### config.mk
export PLATFORM = asap7
export DESIGN_NAME = rtype_exec_ctrl_flat
export DESIGN_NICKNAME = d
export VERILOG_FILES = /design/src/rtl/rtype_pkg.sv /design/src/rtl/rtype_exec_ctrl_if.sv /design/src/rtl/rtype_decode.sv /design/src/rtl/rtype_exec_ctrl.sv /design/src/flat_wrapper.sv
export SDC_FILE = /design/constraint.sdc
export NUM_CORES = 1
export LEC_CHECK = 0
export ABC_AREA = 1
export ABC_CLOCK_PERIOD_IN_PS = 470
export BUFFER_PORTS_ARGS = -buffer_cell BUFx2_ASAP7_75t_R
export CORE_UTILIZATION = 50
export CORNER = WC
export CTS_BUF_LIST = BUFx8_ASAP7_75t_R BUFx16f_ASAP7_75t_R
export DETAILED_ROUTE_END_ITERATION = 10
export GPL_ROUTABILITY_DRIVEN = 0
export GPL_TIMING_DRIVEN = 1
export PLACE_DENSITY_LB_ADDON = 0.25
export SLEW_MARGIN = 10
export SYNTH_ARGS = -nofsm -noshare
export SYNTH_HDL_FRONTEND = slang
export SYNTH_SLANG_ARGS = --single-unit
### constraint.sdc
# times in ps, capacitances in fF
create_clock -name clk -period 470 [get_ports clk]
set_input_delay 94 -clock clk [delete_from_list [all_inputs] [get_ports clk]]
set_output_delay 94 -clock clk [all_outputs]
set_load 5 [all_outputs]
### src/rtl/rtype_pkg.sv
// Shared constants for the R-type execution sequencer: instruction field
// positions, funct codes, ALU select encodings and the FSM state type.
package rtype_pkg;

    localparam int OPC_HI = 31, OPC_LO = 26;
    localparam int RS_HI  = 25, RS_LO  = 21;
    localparam int RT_HI  = 20, RT_LO  = 16;
    localparam int RD_HI  = 15, RD_LO  = 11;
    localparam int SH_HI  = 10, SH_LO  = 6;
    localparam int FN_HI  = 5,  FN_LO  = 0;

    localparam logic [5:0] FN_ADD = 6'h20;
    localparam logic [5:0] FN_SUB = 6'h22;
    localparam logic [5:0] FN_AND = 6'h24;
    localparam logic [5:0] FN_OR  = 6'h25;
    localparam logic [5:0] FN_XOR = 6'h26;
    localparam logic [5:0] FN_NOR = 6'h27;
    localparam logic [5:0] FN_SLL = 6'h00;
    localparam logic [5:0] FN_SRL = 6'h02;
    localparam logic [5:0] FN_SRA = 6'h03;

    localparam logic [4:0] ALU_SEL_ADD = 5'b00000;
    localparam logic [4:0] ALU_SEL_SUB = 5'b00001;
    localparam logic [4:0] ALU_SEL_AND = 5'b10000;
    localparam logic [4:0] ALU_SEL_OR  = 5'b10001;
    localparam logic [4:0] ALU_SEL_XOR = 5'b10010;
    localparam logic [4:0] ALU_SEL_NOR = 5'b10011;
    localparam logic [4:0] ALU_SEL_SLL = 5'b01000;
    localparam logic [4:0] ALU_SEL_SRL = 5'b01001;
    localparam logic [4:0] ALU_SEL_SRA = 5'b01010;

    typedef enum logic [2:0] {
        IDLE,
        READ,
        EXEC,
        WB,
        ERR
    } state_t;

endpackage

### src/rtl/rtype_exec_ctrl_if.sv
// Control, register-file and ALU bus of the R-type sequencer.
// slave = sequencer side, master = the surrounding datapath/control.
interface rtype_exec_ctrl_if #(
    parameter int DATA_W = 32,
    parameter int REG_AW = 5
);
    logic              start;
    logic [31:0]       instr;
    logic              busy;
    logic              done;
    logic              err;
    logic              carry;
    logic [REG_AW-1:0] rf_raddr1;
    logic [REG_AW-1:0] rf_raddr2;
    logic [DATA_W-1:0] rf_rdata1;
    logic [DATA_W-1:0] rf_rdata2;
    logic              rf_we;
    logic [REG_AW-1:0] rf_waddr;
    logic [DATA_W-1:0] rf_wdata;
    logic [DATA_W-1:0] alu_a;
    logic [DATA_W-1:0] alu_b;
    logic [4:0]        alu_sel;
    logic [DATA_W-1:0] alu_out;
    logic              alu_cout;

    modport slave (
        input  start, instr, rf_rdata1, rf_rdata2, alu_out, alu_cout,
        output busy, done, err, carry, rf_raddr1, rf_raddr2,
               rf_we, rf_waddr, rf_wdata, alu_a, alu_b, alu_sel
    );

    modport master (
        output start, instr, rf_rdata1, rf_rdata2, alu_out, alu_cout,
        input  busy, done, err, carry, rf_raddr1, rf_raddr2,
               rf_we, rf_waddr, rf_wdata, alu_a, alu_b, alu_sel
    );
endinterface

### src/rtl/rtype_decode.sv
// Combinational R-type decode: opcode/funct to ALU select and op class.
module rtype_decode
    import rtype_pkg::*;
(
    input  logic [5:0] opcode,
    input  logic [5:0] funct,
    output logic [4:0] alu_sel,
    output logic       is_shift,
    output logic       is_arith,
    output logic       illegal
);
    always_comb begin
        alu_sel  = '0;
        is_shift = 1'b0;
        is_arith = 1'b0;
        illegal  = 1'b0;
        case (funct)
            FN_ADD: begin alu_sel = ALU_SEL_ADD; is_arith = 1'b1; end
            FN_SUB: begin alu_sel = ALU_SEL_SUB; is_arith = 1'b1; end
            FN_AND: alu_sel = ALU_SEL_AND;
            FN_OR:  alu_sel = ALU_SEL_OR;
            FN_XOR: alu_sel = ALU_SEL_XOR;
            FN_NOR: alu_sel = ALU_SEL_NOR;
            FN_SLL: begin alu_sel = ALU_SEL_SLL; is_shift = 1'b1; end
            FN_SRL: begin alu_sel = ALU_SEL_SRL; is_shift = 1'b1; end
            FN_SRA: begin alu_sel = ALU_SEL_SRA; is_shift = 1'b1; end
            default: illegal = 1'b1;
        endcase
        if (opcode != 6'd0) begin
            alu_sel  = '0;
            is_shift = 1'b0;
            is_arith = 1'b0;
            illegal  = 1'b1;
        end
    end
endmodule

### src/rtl/rtype_exec_ctrl.sv
// Multi-cycle R-type sequencer: read rs/rt, drive the ALU (iterating
// single-bit shifts shamt times), write rd, report done/err/carry.
module rtype_exec_ctrl
    import rtype_pkg::*;
#(
    parameter int DATA_W = 32,
    parameter int REG_AW = 5
) (
    input logic              clk,
    input logic              reset,
    rtype_exec_ctrl_if.slave bus
);
    state_t            state, state_nx;
    logic [31:0]       instr_q;
    logic [DATA_W-1:0] op_a, op_b, result;
    logic [4:0]        cnt;
    logic              carry_q;

    logic [4:0]        dec_sel;
    logic              is_shift, is_arith, illegal;
    logic [REG_AW-1:0] rd;
    logic [4:0]        shamt;

    assign rd    = REG_AW'(instr_q[RD_HI:RD_LO]);
    assign shamt = instr_q[SH_HI:SH_LO];

    rtype_decode u_dec (
        .opcode   (instr_q[OPC_HI:OPC_LO]),
        .funct    (instr_q[FN_HI:FN_LO]),
        .alu_sel  (dec_sel),
        .is_shift (is_shift),
        .is_arith (is_arith),
        .illegal  (illegal)
    );

    always_ff @(posedge clk) begin
        if (reset) state <= IDLE;
        else       state <= state_nx;
    end

    always_comb begin
        state_nx      = state;
        bus.busy      = (state != IDLE);
        bus.done      = 1'b0;
        bus.err       = 1'b0;
        bus.rf_we     = 1'b0;
        bus.rf_waddr  = '0;
        bus.rf_wdata  = '0;
        bus.alu_sel   = '0;
        bus.carry     = carry_q;
        bus.alu_a     = op_a;
        bus.alu_b     = op_b;
        bus.rf_raddr1 = REG_AW'(instr_q[RS_HI:RS_LO]);
        bus.rf_raddr2 = REG_AW'(instr_q[RT_HI:RT_LO]);
        case (state)
            IDLE: if (bus.start) state_nx = READ;
            READ: state_nx = illegal ? ERR : EXEC;
            EXEC: begin
                bus.alu_sel = dec_sel;
                if (!is_shift || cnt <= 5'd1) state_nx = WB;
            end
            WB: begin
                bus.done     = 1'b1;
                bus.rf_we    = (rd != '0);
                bus.rf_waddr = rd;
                bus.rf_wdata = result;
                state_nx     = IDLE;
            end
            ERR: begin
                bus.done = 1'b1;
                bus.err  = 1'b1;
                state_nx = IDLE;
            end
            default: state_nx = IDLE;
        endcase
    end

    // op_a is the ALU A register; for shifts it starts at rt and follows the
    // running result, but is not advanced on the final pass so alu_a holds.
    always_ff @(posedge clk) begin
        if (reset) begin
            instr_q <= '0;
            op_a    <= '0;
            op_b    <= '0;
            result  <= '0;
            cnt     <= '0;
            carry_q <= 1'b0;
        end else begin
            case (state)
                IDLE: if (bus.start) instr_q <= bus.instr;
                READ: if (!illegal) begin
                    op_a   <= is_shift ? bus.rf_rdata2 : bus.rf_rdata1;
                    op_b   <= bus.rf_rdata2;
                    result <= bus.rf_rdata2;
                    cnt    <= shamt;
                end
                EXEC: begin
                    if (is_shift) begin
                        // shamt=0 leaves result at rt and ignores the ALU
                        if (cnt != 5'd0) begin
                            result <= bus.alu_out;
                            cnt    <= cnt - 5'd1;
                            if (cnt > 5'd1) op_a <= bus.alu_out;
                        end
                    end else begin
                        result <= bus.alu_out;
                        if (is_arith) carry_q <= bus.alu_cout;
                    end
                end
                default: ;
            endcase
        end
    end
endmodule

### src/flat_wrapper.sv
// flat-port wrapper written by rule: the top's interface ports become plain ports
module rtype_exec_ctrl_flat import rtype_pkg::*;
#(
    parameter int DATA_W = 32,
    parameter int REG_AW = 5
)
  (clk, reset, bus_start, bus_instr, bus_rf_rdata1, bus_rf_rdata2, bus_alu_out, bus_alu_cout, bus_busy, bus_done, bus_err, bus_carry, bus_rf_raddr1, bus_rf_raddr2, bus_rf_we, bus_rf_waddr, bus_rf_wdata, bus_alu_a, bus_alu_b, bus_alu_sel);
  rtype_exec_ctrl_if #(.DATA_W(DATA_W), .REG_AW(REG_AW)) bus_i ();
  input logic clk;
  input logic reset;
  input wire logic [$bits(bus_i.start)-1:0] bus_start;
  input wire logic [$bits(bus_i.instr)-1:0] bus_instr;
  input wire logic [$bits(bus_i.rf_rdata1)-1:0] bus_rf_rdata1;
  input wire logic [$bits(bus_i.rf_rdata2)-1:0] bus_rf_rdata2;
  input wire logic [$bits(bus_i.alu_out)-1:0] bus_alu_out;
  input wire logic [$bits(bus_i.alu_cout)-1:0] bus_alu_cout;
  output wire logic [$bits(bus_i.busy)-1:0] bus_busy;
  output wire logic [$bits(bus_i.done)-1:0] bus_done;
  output wire logic [$bits(bus_i.err)-1:0] bus_err;
  output wire logic [$bits(bus_i.carry)-1:0] bus_carry;
  output wire logic [$bits(bus_i.rf_raddr1)-1:0] bus_rf_raddr1;
  output wire logic [$bits(bus_i.rf_raddr2)-1:0] bus_rf_raddr2;
  output wire logic [$bits(bus_i.rf_we)-1:0] bus_rf_we;
  output wire logic [$bits(bus_i.rf_waddr)-1:0] bus_rf_waddr;
  output wire logic [$bits(bus_i.rf_wdata)-1:0] bus_rf_wdata;
  output wire logic [$bits(bus_i.alu_a)-1:0] bus_alu_a;
  output wire logic [$bits(bus_i.alu_b)-1:0] bus_alu_b;
  output wire logic [$bits(bus_i.alu_sel)-1:0] bus_alu_sel;
  assign bus_i.start = bus_start;
  assign bus_i.instr = bus_instr;
  assign bus_i.rf_rdata1 = bus_rf_rdata1;
  assign bus_i.rf_rdata2 = bus_rf_rdata2;
  assign bus_i.alu_out = bus_alu_out;
  assign bus_i.alu_cout = bus_alu_cout;
  assign bus_busy = bus_i.busy;
  assign bus_done = bus_i.done;
  assign bus_err = bus_i.err;
  assign bus_carry = bus_i.carry;
  assign bus_rf_raddr1 = bus_i.rf_raddr1;
  assign bus_rf_raddr2 = bus_i.rf_raddr2;
  assign bus_rf_we = bus_i.rf_we;
  assign bus_rf_waddr = bus_i.rf_waddr;
  assign bus_rf_wdata = bus_i.rf_wdata;
  assign bus_alu_a = bus_i.alu_a;
  assign bus_alu_b = bus_i.alu_b;
  assign bus_alu_sel = bus_i.alu_sel;
  rtype_exec_ctrl #(.DATA_W(DATA_W), .REG_AW(REG_AW)) u_core (.clk(clk), .reset(reset), .bus(bus_i));
endmodule
### asap7_excerpts/config.mk
# From asap7/config.mk (excerpt)
# The design's config.mk overrides what is set with ?=.
export DONT_USE_CELLS          = *x1p*_ASAP7* *xp*_ASAP7*
export DONT_USE_CELLS          += SDF* ICG*
export MIN_ROUTING_LAYER       ?= M2
export MIN_CLK_ROUTING_LAYER   ?= M4
export MAX_ROUTING_LAYER       ?= M7
### asap7_excerpts/tech.lef
# From asap7/lef/asap7_tech_1x_201209.lef (excerpt)
LAYER M2
  TYPE ROUTING ;
  DIRECTION HORIZONTAL ;
  WIDTH 0.018 ;
  PITCH 0.045 0.036 ;
END M2
LAYER M3
  TYPE ROUTING ;
  DIRECTION VERTICAL ;
  PITCH 0.036 ;
  WIDTH 0.018 ;
END M3
LAYER M4
  TYPE ROUTING ;
  DIRECTION HORIZONTAL ;
  PITCH 0.048 ;
  WIDTH 0.024 ;
END M4
LAYER M5
  TYPE ROUTING ;
  DIRECTION VERTICAL ;
  PITCH 0.048 ;
  WIDTH 0.024 ;
END M5
LAYER M6
  TYPE ROUTING ;
  DIRECTION HORIZONTAL ;
  PITCH 0.064 ;
  WIDTH 0.032 ;
END M6
LAYER M7
  TYPE ROUTING ;
  DIRECTION VERTICAL ;
  PITCH 0.064 ;
  WIDTH 0.032 ;
  TYPE ROUTING ;
  DIRECTION VERTICAL ;
END M7
# From asap7/lef/asap7sc7p5t_28_R_1x_220121a.lef (excerpt)
SITE asap7sc7p5t
  CLASS CORE ;
  SIZE 0.054 BY 0.270 ;
END asap7sc7p5t
### asap7_excerpts/setRC.tcl
# From asap7/setRC.tcl (excerpt)
# Resistance in kohm and capacitance in fF, per um of wire. Final timing uses extracted values instead.
set_layer_rc -layer M2 -resistance 4.62311E-02 -capacitance 1.84542E-01
set_layer_rc -layer M3 -resistance 3.63251E-02 -capacitance 1.53955E-01
set_layer_rc -layer M4 -resistance 2.03083E-02 -capacitance 1.89434E-01
set_layer_rc -layer M5 -resistance 1.93005E-02 -capacitance 1.71593E-01
set_layer_rc -layer M6 -resistance 1.18619E-02 -capacitance 1.76146E-01
set_layer_rc -layer M7 -resistance 1.25311E-02 -capacitance 1.47030E-01
set_wire_rc -signal -resistance 3.23151E-02 -capacitance 1.73323E-01
set_wire_rc -clock -resistance 5.13971E-02 -capacitance 1.44549E-01
### asap7_excerpts/cells.lib
/* An excerpt, not the whole library; the values are those that the flow read. Cells: for some kinds
   of gate, the type with the most instances after synthesis. Some cells of the worst setup path
   after layout are included. Some of that path's arcs have their delay table, with only the index
   points near the path's slews and loads. Of an arc's conditions, only those that set its delay on
   the path are kept. The other tables are samples, cut to their first index points. Units and
   nominal conditions, the same in each file, are given once. Other cells, attributes and tables are
   omitted. */
/* asap7/lib/NLDM/asap7sc7p5t_AO_RVT_SS_nldm_211120.lib.gz */
library (asap7sc7p5t_AO_RVT_SS_nldm_211120) {
  delay_model : table_lookup;
  capacitive_load_unit (1,ff);
  leakage_power_unit : "1pW";
  time_unit : "1ps";
  voltage_unit : "1V";
  nom_temperature : 100;
  nom_voltage : 0.63;
  operating_conditions (PVT_0P63V_100C) {
    process : 1;
    temperature : 100;
    voltage : 0.63;
  }
  lu_table_template (delay_template_7x7_x1) {
    variable_1 : input_net_transition;
    variable_2 : total_output_net_capacitance;
  }
  cell (AO21x1_ASAP7_75t_R) {
    area : 0.08748;
    pin (Y) {
      direction : output;
      function : "(A1 * A2) + (B)";
      timing () {
        related_pin : "B";
        timing_sense : positive_unate;
        timing_type : combinational;
        when : "(!A1 * A2)";
        cell_fall (delay_template_7x7_x1) {
          index_1 ("20, 40");
          index_2 ("0.72, 1.44");
          values ( \
            "34.9007, 39.5338", \
            "39.6074, 44.2429" \
          );
        }
      }
    }
    pin (A1) {
      direction : input;
      capacitance : 0.514506;
    }
    pin (A2) {
      direction : input;
      capacitance : 0.528252;
    }
    pin (B) {
      direction : input;
      capacitance : 0.529141;
    }
  }
}
/* asap7/lib/NLDM/asap7sc7p5t_INVBUF_RVT_SS_nldm_220122.lib.gz */
library (asap7sc7p5t_INVBUF_RVT_SS_nldm_211120) {
  lu_table_template (delay_template_7x7_x1) {
    variable_1 : input_net_transition;
    variable_2 : total_output_net_capacitance;
  }
  cell (BUFx3_ASAP7_75t_R) {
    area : 0.08748;
    pin (Y) {
      direction : output;
      function : "A";
      timing () {
        related_pin : "A";
        timing_sense : positive_unate;
        timing_type : combinational;
        cell_fall (delay_template_7x7_x1) {
          index_1 ("10, 20, 40");
          index_2 ("1.44, 2.88, 5.76, 11.52");
          values ( \
            "26.432, 29.8185, 35.4588, 45.4512", \
            "30.0864, 33.4763, 39.1304, 49.1311", \
            "37.0392, 40.4033, 46.0787, 56.0753" \
          );
        }
      }
    }
    pin (A) {
      direction : input;
      capacitance : 0.587707;
    }
  }
  cell (INVx1_ASAP7_75t_R) {
    area : 0.04374;
    leakage_power () {
      value : 707.158;
    }
    pin (Y) {
      direction : output;
      function : "!A";
      timing () {
        related_pin : "A";
        timing_sense : negative_unate;
        timing_type : combinational;
        cell_rise (delay_template_7x7_x1) {
          index_1 ("20, 40, 80, 160");
          index_2 ("1.44, 2.88, 5.76");
          values ( \
            "20.0288, 29.3156, 47.7034", \
            "26.8262, 36.9058, 55.3468", \
            "36.0015, 49.924, 70.5385", \
            "47.861, 67.3146, 96.2208" \
          );
        }
      }
    }
    pin (A) {
      direction : input;
      capacitance : 0.578766;
    }
  }
}
/* asap7/lib/NLDM/asap7sc7p5t_OA_RVT_SS_nldm_211120.lib.gz */
library (asap7sc7p5t_OA_RVT_SS_nldm_211120) {
  power_lut_template (power_template_7x7_x1) {
    variable_1 : input_transition_time;
    variable_2 : total_output_net_capacitance;
  }
  cell (OAI21x1_ASAP7_75t_R) {
    area : 0.11664;
    leakage_power () {
      value : 1909.21;
    }
    pin (Y) {
      direction : output;
      function : "(!A1 * !A2) + (!B)";
      internal_power () {
        related_pin : "B";
        when : "(!A1 * A2)";
        rise_power (power_template_7x7_x1) {
          index_1 ("5, 10, 20");
          index_2 ("0.72, 1.44, 2.88");
          values ( \
            "0.260313, 0.26357, 0.266428", \
            "0.255686, 0.258936, 0.263544", \
            "0.249446, 0.253824, 0.256895" \
          );
        }
      }
    }
    pin (A1) {
      direction : input;
      capacitance : 1.02824;
    }
    pin (A2) {
      direction : input;
      capacitance : 0.874367;
    }
    pin (B) {
      direction : input;
      capacitance : 1.16756;
    }
  }
}
/* asap7/lib/NLDM/asap7sc7p5t_SEQ_RVT_SS_nldm_220123.lib */
library (asap7sc7p5t_SEQ_RVT_SS_nldm_220123) {
  power_lut_template (passive_power_template_7x1) {
    variable_1 : input_transition_time;
  }
  cell (DFFHQNx1_ASAP7_75t_R) {
    area : 0.2916;
    leakage_power () {
      value : 3148.24;
    }
    pin (QN) {
      direction : output;
      function : "IQN";
    }
    pin (CLK) {
      direction : input;
      capacitance : 0.446638;
      internal_power () {
        when : "(!D * !QN)";
        fall_power (passive_power_template_7x1) {
          index_1 ("5, 10, 20");
          values ( \
            "0.451302, 0.449199, 0.445102" \
          );
        }
      }
    }
    pin (D) {
      direction : input;
      capacitance : 0.524726;
    }
    ff (IQN,IQNN) {
      clocked_on : "CLK";
      next_state : "!D";
    }
  }
}
/* asap7/lib/NLDM/asap7sc7p5t_SIMPLE_RVT_SS_nldm_211120.lib.gz */
library (asap7sc7p5t_SIMPLE_RVT_SS_nldm_211120) {
  lu_table_template (delay_template_7x7_x1) {
    variable_1 : input_net_transition;
    variable_2 : total_output_net_capacitance;
  }
  cell (AND3x1_ASAP7_75t_R) {
    area : 0.08748;
    pin (Y) {
      direction : output;
      function : "(A * B * C)";
      timing () {
        related_pin : "C";
        timing_sense : positive_unate;
        timing_type : combinational;
        cell_fall (delay_template_7x7_x1) {
          index_1 ("10, 20");
          index_2 ("0.72, 1.44");
          values ( \
            "23.9155, 27.985", \
            "27.5578, 31.6213" \
          );
        }
      }
    }
    pin (A) {
      direction : input;
      capacitance : 0.548668;
    }
    pin (B) {
      direction : input;
      capacitance : 0.511133;
    }
    pin (C) {
      direction : input;
      capacitance : 0.510343;
    }
  }
  cell (NAND2x1_ASAP7_75t_R) {
    area : 0.08748;
    pin (Y) {
      direction : output;
      function : "(!A) + (!B)";
      timing () {
        related_pin : "A";
        timing_sense : negative_unate;
        timing_type : combinational;
        cell_rise (delay_template_7x7_x1) {
          index_1 ("20, 40");
          index_2 ("1.44, 2.88, 5.76");
          values ( \
            "25.1208, 34.5319, 53.1347", \
            "32.5429, 42.1174, 60.3528" \
          );
        }
      }
    }
    pin (A) {
      direction : input;
      capacitance : 0.924899;
    }
    pin (B) {
      direction : input;
      capacitance : 0.924444;
    }
  }
  cell (NOR2x1_ASAP7_75t_R) {
    area : 0.08748;
    pin (Y) {
      direction : output;
      function : "(!A * !B)";
      timing () {
        related_pin : "B";
        timing_sense : negative_unate;
        timing_type : combinational;
        cell_fall (delay_template_7x7_x1) {
          index_1 ("20, 40");
          index_2 ("0.72, 1.44, 2.88, 5.76");
          values ( \
            "15.4593, 19.281, 26.4083, 40.5106", \
            "20.5977, 25.8017, 33.9297, 48.0459" \
          );
        }
      }
    }
    pin (A) {
      direction : input;
      capacitance : 0.940205;
    }
    pin (B) {
      direction : input;
      capacitance : 0.955654;
    }
  }
}
Cells and area after synthesis, for the excerpt's cell types
instances and area
  cell type                      count  area of all instances (um2)
  INVx1                          215    9.404
  DFFHQNx1                       137    39.949
  OAI21x1                        137    15.980
  NOR2x1                         60     5.249
  AO21x1                         49     4.287
  AND3x1                         44     3.849
  NAND2x1                        34     2.974
  BUFx3                          10     0.875
  types not in the excerpt (24)  401    44.936
  total                          1087   127.502

Worst setup path after layout, arc by arc
Extracted parasitics: loads include the wires, and delays are computed at the effective capacitance, not at the whole load.

launch
  path type = flip-flop to output port
  launch clock arrival = 114.3 ps

arc by arc
  cell type  pins     edge in and out  wire delay to the input (ps)  input slew (ps)  load capacitance (fF)  arc delay (ps)  arrival at the output (ps)
  DFFHQNx1   CLK->QN  rise->fall       0.0                           20.3             1.88                   86.8            201.1
  INVx1      A->Y     fall->rise       0.1                           45.5             1.64                   29.5            230.7
  NOR2x1     B->Y     rise->fall       0.1                           35.4             1.76                   26.0            256.8
  NAND2x1    A->Y     fall->rise       0.2                           36.2             2.36                   37.2            294.2
  INVx2      A->Y     rise->fall       0.1                           47.2             1.83                   19.8            314.1
  AO21x1     B->Y     fall->fall       0.2                           20.9             0.75                   35.3            349.5
  AND3x1     C->Y     fall->fall       0.1                           15.5             1.29                   29.0            378.6
  BUFx3      A->Y     fall->fall       0.3                           18.5             5.22                   37.2            416.1

end of the path
  data arrival time = 416.7 ps
  data required time = 376.0 ps
  slack = -40.7 ps

==> reports/metrics.csv <==
metric,value,unit
fill_cells,1301,
netlist_instances,1087,
rows,58,
syn-cell-area,128,um^2
drt-m2-wl,1190,um
cts_buffers,17,
status,"finished, violations left",
antenna_cells,0,
place_inst,1382,
synth_top_area_cell,DFFHQNx1,
worstHoldEndpoint,u_core.bus.alu_b[13],
cts-root-buf,BUFx8,
hold_class,in -> reg,
syn_to_final_growth,34.8,%
cts.sinks,137,
yosys_warnings,1,
stdcell_count,1488,
hold_depth,2,
total_power,0.00129,W
crit_path_start,u_core.instr_q[4],
tightest_slew,160,ps
m4_length,347,um
hpwl,2190,um
failed_checks,negative setup slack,
setup_viol_count_final,137,
nNetsFinal,1491,
crit_fanout,3,
design.die.area,323,um^2
clk_latency,114,ps
skew,10.4,ps
end_kind,output port,
worst_setup_path_start_kind,register,
grt_pass1_vias,9305,
fin_crit_sh,109,%
pin_count,253,
syn_nets,1219,
grt_usage,11.6,%
wl_per_cell,2.18,um
drc,0,
synth_seq_cells,137,
core-area,249,um^2
chipHeight,18.0,um
portBuffers,251,
overflow,0,
cp.required,376,ps
postPlaceCellArea,144,um^2
ff2ff_setup_slack,-34,ps
r2r_start,u_core.instr_q[4],
wl_m3,1570,um
max_freq,1.96,GHz
fin_ws,-40.7,ps
timing.max_cap.violations,0,
via_per_inst,6.83,
synth_top_cell_area_share,31.3,%
rr_worst_depth,13,
rsz0062_at_grt,true,
htreeDepth,4,
cts_buffer_depth,2,
wirelength,3250,um
crit_arrival,417,ps
max_slew_margin,50.0,%
cts.clk_slew.worst_paths,20,ps
leakage,2670,nW
grt_pass1_wl,4760,um
syn_area_per_cell,0.117,um^2
synth_cell_type_count,32,
min_period,511,ps
cts_hold_buf,0,
synthTopCellsByArea,"DFFHQNx1 31%, OAI21x1 13%, INVx1 7.4%",
slew_violations,0,
via_count,10200,
stdcell_area,172,um^2
hold_violations,0,
initial_core_util,51.1,%
synth-seq-area-share,31.3,%
drt_iter0_markers,165,
die_x,18.0,um
drive_above_1_share,43.0,%
ir_worst_vdd,3.91,mV
path_class,reg -> out,
holdWs,21.4,ps
r2r-end,u_core.bus.alu_b[6],
drt-pass1-iter-count,4,
ant_nets,0,
min_from,reset,
grt_max_degree,58,
pre_cts_slack,-10.3,ps
cellPowerDensity,7520,mW/mm^2
tritoncts,built,
-- cells in the mapped netlist --
cell / count
NOR2x1: 60
OAI21x1: 137
OA22x2: 1
NAND2x2: 32
TIELOx1: 1
BUFx3: 10
AOI211x1: 32
OR4x1: 1
OR2x2: 1
BUFx12f: 4
AND4x1: 1
BUFx6f: 2
AO32x1: 1
AOI21x1: 73
AND3x1: 44
INVx4: 1
AND3x4: 1
OR3x1: 1
NAND2x1: 34
OA211x2: 22
INVx2: 1
OA21x2: 4
XNOR2x2: 1
AND2x2: 88
BUFx2: 93
INVx3: 1
INVx1: 215
NOR2x2: 2
BUFx4f: 3
NAND3x1: 34
DFFHQNx1: 137
AO21x1: 49
-- cell usage in the layout, fill, tap and decap left out, drive strengths merged --
master,instances
AND2,88
AND3,45
AND4,1
AO21,49
AO32,1
AOI21,73
AOI211,32
BUF,386
DFFHQN,137
INV,229
NAND2,66
NAND3,34
NOR2,62
OA21,4
OA211,22
OA22,1
OAI21,137
OR2,1
OR3,1
OR4,1
TIELO,1
XNOR2,1
-- metal layers --
metal	GRT usage (%)	vias up	part of all wire, %
M7	0	-	0
M6	0	0	0
M5	3.57	0	4.3
M4	3.53	163	11
M3	23.1	679	48
M2	26.7	5399	37
M1	-	3923	-
-- area by class of cell --
class / count / area (um^2) / area share, %
multi-input cells: 619 / 74.5 / 43.4
flip-flops and latches: 137 / 39.9 / 23.3
repair buffers: 365 / 36.8 / 21.4
inverters: 218 / 9.71 / 5.65
clock buffers: 21 / 6.44 / 3.75
well taps: 116 / 3.38 / 1.97
clock inverters: 11 / 0.962 / 0.560
tie cells: 1 / 0.0437 / 0.0255
-- critical path: stages (launching register included) --
cell,delay [ps]
DFFHQNx1,87
INVx1,30
NOR2x1,26
NAND2x1,37
INVx2,20
AO21x1,35
AND3x1,29
BUFx3,37
-- metrics by stage --
| step | utilization (%) | setup TNS (ps) |
|---|---|---|
| floorplan | - | -330 |
| global placement | 57.8 | 0 |
| detailed placement | 57.8 | -93.9 |
| CTS | 65.5 | -1720 |
| global route | 68.9 | -4926 |
| finish | 68.9 | -3152 |
-- kinds of logic (layout without fill, tap and decap cells) --
group	Yosys count	in the layout	share of synthesized area, %
compound gates	319	319	29.5
xor+xnor	1	1	0.126
buf+inv	330	615	14.9
other cells	1	1	0.0343
flops	137	137	31.3
simple gates	299	299	24.1
-- report_power, final --
| part | internal (W) | leakage, nW | total, W | switching (W) |
|---|---|---|---|---|
| logic | 0.000225 | 2150 | 0.000556 | 0.000329 |
| clock network | 0.000239 | 157 | 0.000374 | 0.000135 |
| registers | 0.000347 | 362 | 0.000362 | 0.0000139 |
-- flip-flops by register name (all words and copies together) (netlist names) --
signal and flops:
u_core.bus.alu_a 32, u_core.bus.alu_b 32, u_core.bus.carry 1, u_core.cnt 5, u_core.instr_q 32, u_core.result 32, u_core.state 3
-- worst max path at each step --
stage	endpoint	slack [ps]	cells past startpoint
floorplan	u_core.result[10]	-11	10
global placement	u_core.bus.alu_b[12]	0.2	11
detailed placement	u_core.bus.alu_b[12]	-10	11
CTS	bus_alu_sel[0]	-36	6
global route	bus_alu_sel[1]	-51	7
finish	bus_alu_sel[1]	-41	7
-- timing repair --
action | 4_1_cts | 5_1_grt
setup endpoints to repair | 107 | 146
pin swaps | 21 | 11
gates resized for setup | 208 | 126
setup buffers | 35 | 24
cloned | 17 | 7
No activity file was read; power rests on OpenSTA's default activity.
